[src/rtl/pulse_shaper_tx.sv]
// Turns single-cycle event requests into shaped pulses: HIGH_CYC cycles high, then at least LOW_CYC low.
// Events that arrive while a pulse is being shaped wait in a saturating counter.
module pulse_shaper_tx #(
   parameter int HIGH_CYC = 4,
   parameter int LOW_CYC  = 4,
   parameter int PEND_W   = 3
) (
   input  logic              clk,
   input  logic              rst_n,
   input  logic              evt_in,
   input  logic              clr,
   output logic              out,
   output logic              busy,
   output logic [PEND_W-1:0] pend_cnt,
   output logic              ovf
);

   localparam int MAX_CYC = (HIGH_CYC > LOW_CYC) ? HIGH_CYC : LOW_CYC;
   localparam int CNT_W   = $clog2(MAX_CYC + 1);
   localparam logic [PEND_W-1:0] PEND_FULL = '1;
   localparam logic [CNT_W-1:0]  HIGH_LOAD = CNT_W'(HIGH_CYC - 1);
   localparam logic [CNT_W-1:0]  LOW_LOAD  = CNT_W'(LOW_CYC - 1);

   typedef enum logic [1:0] {IDLE, HIGH, GAP} state_t;

   state_t             state;
   logic [CNT_W-1:0]   hold_cnt;
   logic               gap_end;
   logic               inc;
   logic               dec;
   logic               ovf_nx;
   logic [PEND_W-1:0]  pend_nx;

   // A simultaneous increment and decrement cancel, so a full queue with a
   // departing event accepts the new one without overflow.
   function automatic logic [PEND_W:0] pend_next(input logic [PEND_W-1:0] cnt,
                                                  input logic inc_i,
                                                  input logic dec_i);
      if (inc_i && !dec_i) begin
         if (cnt == PEND_FULL) return {1'b1, cnt};
         else                  return {1'b0, cnt + 1'b1};
      end else if (dec_i && !inc_i) begin
         return {1'b0, cnt - 1'b1};
      end else begin
         return {1'b0, cnt};
      end
   endfunction

   always_comb begin
      gap_end = (state == GAP) && (hold_cnt == '0);
      inc     = evt_in && (state != IDLE);
      dec     = (pend_cnt != '0) && (((state == IDLE) && !evt_in) || gap_end);
      {ovf_nx, pend_nx} = pend_next(pend_cnt, inc, dec);
   end

   assign busy = (state != IDLE);

   always_ff @(posedge clk or negedge rst_n) begin
      if (!rst_n) begin
         state    <= IDLE;
         out      <= 1'b0;
         hold_cnt <= '0;
         pend_cnt <= '0;
         ovf      <= 1'b0;
      end else if (clr) begin
         state    <= IDLE;
         out      <= 1'b0;
         hold_cnt <= '0;
         pend_cnt <= '0;
         ovf      <= 1'b0;
      end else begin
         pend_cnt <= pend_nx;
         ovf      <= ovf_nx;
         unique case (state)
            IDLE: begin
               if (evt_in || (pend_cnt != '0)) begin
                  state    <= HIGH;
                  out      <= 1'b1;
                  hold_cnt <= HIGH_LOAD;
               end
            end
            HIGH: begin
               if (hold_cnt == '0) begin
                  state    <= GAP;
                  out      <= 1'b0;
                  hold_cnt <= LOW_LOAD;
               end else begin
                  hold_cnt <= hold_cnt - 1'b1;
               end
            end
            GAP: begin
               if (hold_cnt == '0) begin
                  if (pend_cnt != '0) begin
                     state    <= HIGH;
                     out      <= 1'b1;
                     hold_cnt <= HIGH_LOAD;
                  end else begin
                     state <= IDLE;
                  end
               end else begin
                  hold_cnt <= hold_cnt - 1'b1;
               end
            end
            default: begin
               state <= IDLE;
               out   <= 1'b0;
            end
         endcase
      end
   end

endmodule

[config.mk]
export PLATFORM = ihp-sg13g2
export DESIGN_NAME = pulse_shaper_tx
export DESIGN_NICKNAME = d
export VERILOG_FILES = /design/src/rtl/pulse_shaper_tx.sv
export SDC_FILE = /design/constraint.sdc
export NUM_CORES = 1
export LEC_CHECK = 0
export BUFFER_PORTS_ARGS = -buffer_cell sg13g2_buf_2
export CORE_AREA = 18 18 81 84
export CTS_CLUSTER_SIZE = 5
export DETAILED_ROUTE_END_ITERATION = 8
export DIE_AREA = 0 0 99 102
export GPL_TIMING_DRIVEN = 0
export PLACE_DENSITY_LB_ADDON = 0.05
export SYNTH_ARGS = -nofsm -noshare
export SYNTH_HDL_FRONTEND = slang
export SYNTH_SLANG_ARGS = --single-unit
[constraint.sdc]
create_clock -name clk -period 1.1 [get_ports clk]
set_input_delay 0.165 -clock clk [delete_from_list [all_inputs] [get_ports clk]]
set_output_delay 0.165 -clock clk [all_outputs]
set_load 0.01 [all_outputs]
Yosys cells after proc, flatten, opt, wreduce, memory -nomap -nowiden. Index checks and enable logic that the tools add are counted.

$add $sub $neg: 3. Equal/unequal tests: 9. Multiplexer cells: 23. Reductions and logical operators: 21.

Operators by type and width (number): two-way mux 3 bit (7); inequality test 3 x 2 -> 1 bit, second input constant (3); one-hot mux 3 bit (3 select lines) (1); two-way mux 2 bit (4); two-way mux 4 bit (2); two-way mux 1 bit (7); logical AND 1 bit (6); inequality test 3 bit, second input constant (2); one-hot mux 2 bit (3 select lines) (1); AND reduction 3 bit (2); nonzero test 3 bit (2); subtractor 3 x 1 -> 3 bit, second input constant (2); inequality test 4 x 3 -> 1 bit, second input constant (1); AND reduction 4 bit (1); nonzero test 4 bit (1); adder 3 x 1 -> 3 bit, second input constant (1); equality test 3 bit, second input constant (1); logical NOT 1 bit (3); logical NOT 3 bit (1); one-hot mux 1 bit (3 select lines) (1); equality test 2 x 1 -> 1 bit, second input constant (1); equality test 2 bit, second input constant (1); logical NOT 2 bit (1); logical OR 1 bit (2); other kinds (2) (2).

Register bits: 10. Input port bits: 4. Word-level logic and storage cells: 61.

Longest topological paths before layout. Gate-level depths: netlist (run 1).

Depth in word-level cells: 8. Gate-level depth with buffers: 6. Depth with buffers taken out: 5.

Worst setup path before layout (run 1). No wires, ideal clock.

Kind: flip-flop to flip-flop. Start: reg hold_cnt[0]. End: reg pend_cnt[0]. Library setup time: 0.138 ns. Arrival time: 0.802 ns. Data required time: 0.962 ns. Setup slack: 0.160 ns. Stages on the path, launching flop included: 6. Buffers on the path: 0. Cells stage by stage: dfrbpq_1 -> nor3_2 -> mux2_2 -> nor2_1 -> nor2_1 -> a221oi_1.

Word-level cells in the longest chain between the ends: 8. Elaborated cells between the ends (all ways): 12. Classes of those cells: 1 x eq/ne; 2 x mux; 9 x reduce/logical.

RTL lines: from (decl) (RTL line 27) `logic [CNT_W-1:0] hold_cnt;`; from (signal assigned) (RTL line 88) `hold_cnt <= hold_cnt - 1'b1;`; from (signal assigned) (RTL line 101) `hold_cnt <= hold_cnt - 1'b1;`; logical NOT 3 bit (*) (RTL line 50) `gap_end = (state == GAP) && (hold_cnt == '0);`; logical AND 1 bit (*) (RTL line 50); logical OR 1 bit (*) (RTL line 52) `dec = (pend_cnt != '0) && (((state == IDLE) && !evt_in) || gap_end);`; logical AND 1 bit (*) (RTL line 52); logical NOT 1 bit (RTL line 39) `if (inc_i && !dec_i) begin`; logical AND 1 bit (RTL line 39); inequality test 3 bit (no line) (tied with other cells); AND reduction 2 bit (no line) or two-way mux 3 bit (tied branches); to (signal assigned) (RTL line 72) `pend_cnt <= pend_nx;`; to (decl) (RTL line 14) `output logic [PEND_W-1:0] pend_cnt,`.

Mark *: on every way between the ends. The rest lies on a longest branch, timed or not. A chain may end at the register's enable or synchronous reset.

Final worst setup path (run 1).
Start: reg pend_cnt[2]. End: reg pend_cnt[0].

Word-level cells in the longest chain between the ends: 6. Elaborated cells between the ends (all ways): 11. Classes of those cells: 2 x eq/ne; 2 x mux; 7 x reduce/logical.

RTL lines (RTL line): nonzero test 3 bit (52); logical AND 1 bit (52); logical NOT 1 bit (39); logical AND 1 bit (39); inequality test 3 bit (no line) (tied with other cells); AND reduction 2 bit (no line) or two-way mux 3 bit (tied branches).

Parallel ways exist; a longest one is shown, timed or not.

==> results.yml, run 1 <==
clock_network:
  clk_pin_slew_ns: 0.06
  cts_tree: "done"
  clkLatencyLatePin_ns: 0.16
  cts_root_buffer: "buf_2"
  cts.sinks: 10
  cts.path.max_buffers: 2
  hold_buffers: 0
  cts_buffers: 3
  cts_max_level: 1
finish:
  nets: 100
  fin_util_pct: 32.8
  antenna_cells: 0
  n_fill_cell: 286
  multiInputGateArea_um2: 588
  regArea_um2: 490
  area_growth_pct: 16.6
  drive_gt1_share_pct: 25.5
drt:
  ant_nets: 0
  drtPass1Iterations: 4
  drt-wirelength-per-cell_um: 22.7
  drc_errors: 0
  vias_per_cell: 6.17
  metal2Wirelength_um: 1070
  routed-via-count: 580
  dr_wl_metal4_um: 36
  wirelength_um: 2130
  wl_metal3_um: 1030
  initialDrtViolationCount: 33
outcome:
  status: "finished, final reports clean"
global_routing:
  grt_max_degree: 9
  grt_pass1_vias: 603
  antenna_found_initial: 0
  grt_pass1_wl_um: 3670
  grt-ovfl-total: 0
  grt_usage_pct: 3.37
floorplan:
  io_pins: 10
  std_cell_rows: 17
  core_mm2: 0.00401
  dieArea_mm2: 0.0101
  die_h_um: 102
  num_tap_cells: 0
  die_x_um: 99
  start_util_pct: 28.1
sta:
  drv_fanout: 0
  fin_crit_sh_pct: 90.5
  finClkSkew_ns: 0.00397
  slew_headroom_pct: 90.0
  finalSetupViolations: 0
  hold_violations: 0
  worstMarginPinSlew_ns: 0.251
  finalCriticalPeriod_ns: 0.995
  clock.fmax_mhz: 1000
  whs_ns: 0.153
  tns_ns: 0
  rsz0062_at_grt: "no"
  drv_slew: 0
  fin_ws_ns: 0.105
worst_setup_path:
  crit_path_end_kind: "flop"
  required_ns: 1.13
  crit_type: "reg -> reg"
  cp_max_fo: 8
  start_kind: "flop"
  cp.arrival_ns: 1.03
yosys:
  synth_cell_type_count: 25
  postSynthCellCount: 75
  seq_area_frac_synth_pct: 43.4
  ys.flop_type: "dfrbpq_1"
  synth_nets: 79
  syn_avg_cell_area_um2: 15.0
  netlist_area_mm2: 0.00113
  ys_ff_latch: 10
  yosys_warnings: 1
hold_path:
  min_path_type: "in -> reg"
power_and_ir_drop:
  p_int_uw: 773
  p_switching_uw: 287
  ir_drop_v: 0.00805
  p_leak_nw: 169
  powerDensity_mw_per_mm2: 806
  p_seq_share_pct: 55.7
  combPwrFrac_pct: 31.7
  p_clk_share_pct: 12.6
  netSwitchingFraction_pct: 27.1
flow_run:
  cap_violations: 0
placed_design:
  routabilityCongestion: 0.455
  dp_slack_ns: 0.0521
  dp_hpwl_um: 1640
  io_buffer_count: 8
-- through the flow --
step / total power [mW] / area [um2] / std cells
floorplan: 0.816 / 1130 / 75
global placement: 0.900 / 1200 / 83
detailed placement: 0.903 / 1240 / 89
CTS: 1.03 / 1270 / 92
global route: 1.13 / 1320 / 94
finish: 1.06 / 1320 / 94
-- cell type report --
cell class              count  share of cell area [%]
inverters                   6                    2.48
plain buffers               3                    1.93
repair buffers             16                    11.6
multi-input cells          56                    44.7
flip-flops and latches     10                    37.2
clock buffers               3                    2.07
-- synth_stat cells, types with 2 or more instances --
cell type	instances	area, um2
a21oi_1	8	72.6
nand2b_1	3	27.2
nor3_1	3	27.2
dfrbpq_1	10	490
nor2_1	9	65.3
nand3_1	2	18.1
nand2_1	4	29.0
inv_1	6	32.7
nor2b_1	3	27.2
a21oi_2	2	29.0
a21o_1	2	25.4
a22oi_1	2	21.7
buf_2	2	18.1
o21ai_1	5	45.4
a221oi_1	4	58.1
-- power by group through the flow --
stage / Clock [mW] / Sequential [mW] / Combinational [mW]
floorplan: 0 / 0.597 / 0.218
detailed placement: 0 / 0.598 / 0.305
CTS: 0.140 / 0.590 / 0.305
finish: 0.134 / 0.590 / 0.336
global route: 0.154 / 0.597 / 0.379
global placement: 0 / 0.603 / 0.297
-- final timing paths --
kind	start	depth (start not counted)	slack, ns	end
max	pend_cnt[2]	6	0.10	pend_cnt[0]
min	clr	2	0.15	state[1]
max reg2reg	pend_cnt[2]	6	0.10	pend_cnt[0]
min reg2reg	hold_cnt[2]	2	0.31	hold_cnt[2]
max in group asynchronous	rst_n	2	0.60	out
min in group asynchronous	rst_n	1	0.19	state[0]
-- sequential cells by signal (all words and copies together) (netlist names) --
signal,cells
state,2
pend_cnt,3
out,1
ovf,1
hold_cnt,3
-- worst max-delay path, cell delays in order, from the launching register on --
cell	delay (ns)
dfrbpq_1	0.20
buf_1	0.16
nand2_1	0.13
mux2_2	0.16
nor2_1	0.06
nor2_1	0.04
a221oi_1	0.12
-- metal layers --
layer   track usage, %  share of wire (%)  vias up
Metal5               0                  0        -
Metal1               -                  -      316
Metal4               0                1.7        0
Metal2            7.99                 50      259
Metal3            5.69                 48        5
-- what timing repair did --
action | 4_1_cts | 5_1_grt
setup buffers | 0 | 2
setup endpoints to repair | 0 | 5
resized for setup | 0 | 3
-- cells in the final DEF (no fill, tap or decap), types with 3 or more instances in the layout --
| cell type | count |
|---|---|
| buf_2 | 16 |
| dfrbpq_1 | 10 |
| nor2_1 | 9 |
| a21oi_1 | 8 |
| inv_1 | 6 |
| buf_1 | 5 |
| o21ai_1 | 5 |
| nand2_1 | 4 |
| a221oi_1 | 4 |
| nor2b_1 | 3 |
| nand2b_1 | 3 |
-- kinds of logic (layout without fill, tap and decap cells) --
family / Yosys count / count (layout) / synth area share (%)
compound gates: 23 / 23 / 22.3
xor+xnor: 1 / 1 / 1.29
buf+inv: 9 / 28 / 5.15
flops: 10 / 10 / 43.4
mux: 1 / 1 / 1.77
simple gates: 31 / 31 / 26.0
No activity file was read; power rests on OpenSTA's default activity.
==> run 2: changes to the inputs <==
==> constraint.sdc (replaced) <==
create_clock -name clk -period 0.8 [get_ports clk]
set_input_delay 0.12 -clock clk [delete_from_list [all_inputs] [get_ports clk]]
set_output_delay 0.12 -clock clk [all_outputs]
set_load 0.01 [all_outputs]
==> run 2 against run 1 <==
Compared with the run above:
- the run now ends with negative setup slack unresolved
- routed wire length up 15%
- die area unchanged
- power up 48%
- final cell count up 12%
==> results.yml, run 2 (synthesized netlist as in run 1, its figures left out) <==
sta:
  fin_ws_ns: -0.176
  finalCriticalPeriod_ns: 0.976
  drv_fanout: 0
  hold_violations: 0
  slew_headroom_pct: 89.9
  finClkSkew_ns: 0.00802
  drv_slew: 0
  fin_crit_sh_pct: 122
  clock.fmax_mhz: 1020
  rsz0062_at_grt: "yes"
  finalSetupViolations: 10
  worstMarginPinSlew_ns: 0.254
floorplan:
  std_cell_rows: 17
  start_util_pct: 28.1
  num_tap_cells: 0
  dieArea_mm2: 0.0101
  die_x_um: 99
  core_mm2: 0.00401
  die_h_um: 102
  io_pins: 10
drt:
  wl_metal3_um: 985
  metal2Wirelength_um: 1450
  wirelength_um: 2450
  ant_nets: 0
  dr_wl_metal4_um: 11
  vias_per_cell: 6.07
  drc_errors: 0
  initialDrtViolationCount: 47
  drt-wirelength-per-cell_um: 23.3
  routed-via-count: 637
  drtPass1Iterations: 4
worst_setup_path:
  start_kind: "flop"
  worstReg2RegEnd: "pend_cnt[0]"
  r2r_slack_ns: -0.18
  crit_type: "reg -> reg"
  crit_start: "hold_cnt[1]"
  required_ns: 0.84
  cp.arrival_ns: 1.01
  crit_end: "pend_cnt[0]"
  crit_path_end_kind: "flop"
  cp_max_fo: 3
  r2r_cells: 5
  reg2reg_from: "hold_cnt[1]"
finish:
  area_growth_pct: 28.9
  fin_util_pct: 36.3
  antenna_cells: 0
  mostFrequentLayoutCells: "buf_1, buf_2, dfrbpq_2, nor2_1, a21oi_1"
  final_common_cell: "buf_1"
  nets: 110
  n_fill_cell: 283
  top_regs: "hold_cnt x3, pend_cnt x3, state x2"
  drive_gt1_share_pct: 32.4
placed_design:
  routabilityCongestion: 0.451
  dp_slack_ns: -0.262
  io_buffer_count: 8
  dp_hpwl_um: 1720
global_routing:
  grt_pass1_wl_um: 3850
  grt-ovfl-total: 0
  antenna_found_initial: 0
  grt_max_degree: 9
  grt_pass1_vias: 606
  grt_usage_pct: 3.57
flow_run:
  cap_violations: 0
power_and_ir_drop:
  p_leak_nw: 162
  powerDensity_mw_per_mm2: 1080
  ir_drop_v: 0.00444
hold_path:
  min_path_type: "in -> reg"
  min-delay-start: "clr"
clock_network:
  cts_buffers: 3
  clk_pin_slew_ns: 0.07
  cts.path.max_buffers: 2
  cts_root_buffer: "buf_2"
  cts.sinks: 10
  cts_tree: "done"
  clkLatencyLatePin_ns: 0.17
  cts_max_level: 1
  hold_buffers: 0
outcome:
  status: "complete, but fails checks"
  violations: "negative setup slack"
[run 2: cell types whose count changed in the layout (fill, tap and decap cells not counted), moves of 4 or more]
cell,delta
dfrbpq_2,+8
dfrbpq_1,-8
buf_1,+12
buf_2,-4
[run 2: per-stage QoR]
step / instance area (um2) / std cells / power [mW] / setup TNS (ns) / hold slack [ns]
final: 1460 / 105 / 1.57 / -1.08 / 0.112
after global routing: 1460 / 105 / 1.66 / -1.59 / 0.121
after CTS: 1400 / 99 / 1.53 / -0.940 / 0.125
after detailed placement: 1250 / 89 / 1.25 / -1.59 / 0.298
after global placement: 1210 / 83 / 1.25 / -1.15 / 0.292
after floorplan: 1140 / 75 / 1.13 / -0.316 / 0.217
[run 2: how the worst min path moves through the flow]
stage | endpoint | depth (start not counted) | slack (ns)
after global routing | state[1] | 2 | 0.12
after CTS | state[1] | 2 | 0.13
after global placement | hold_cnt[2] | 2 | 0.29
final | state[1] | 2 | 0.11
after detailed placement | out | 2 | 0.30
after floorplan | hold_cnt[2] | 0 | 0.22
[run 2: report_power, final]
part	internal, mW	switching, mW	total, mW
Sequential	0.779	0.0473	0.826
Clock	0.0889	0.117	0.206
Combinational	0.263	0.279	0.541
[run 2: cell type report]
cell class	count	area [um2]	area share, %
plain buffers	1	7.26	0.499
clock buffers	4	34.5	2.37
inverters	6	32.7	2.24
multi-input cells	56	601	41.3
flip-flops and latches	10	504	34.7
repair buffers	28	276	19.0
[run 2: worst max-delay path: stages (launching register included)]
cell and delay [ns]:
dfrbpq_2 0.21, or3_2 0.20, a221oi_1 0.14, o21ai_1 0.09, buf_1 0.08, a221oi_1 0.12
[run 2: what timing repair did]
item,in CTS,in global routing
resized for setup,17,4
setup endpoints to repair,11,11
setup buffers,8,6
pin swaps,9,9
[run 2: routing by layer]
layer	GRT usage, %	up-vias	part of all wire (%)
Metal5	0	-	0
Metal4	0	0	0.45
Metal3	5.28	4	40
Metal2	9.40	297	59
Metal1	-	336	-
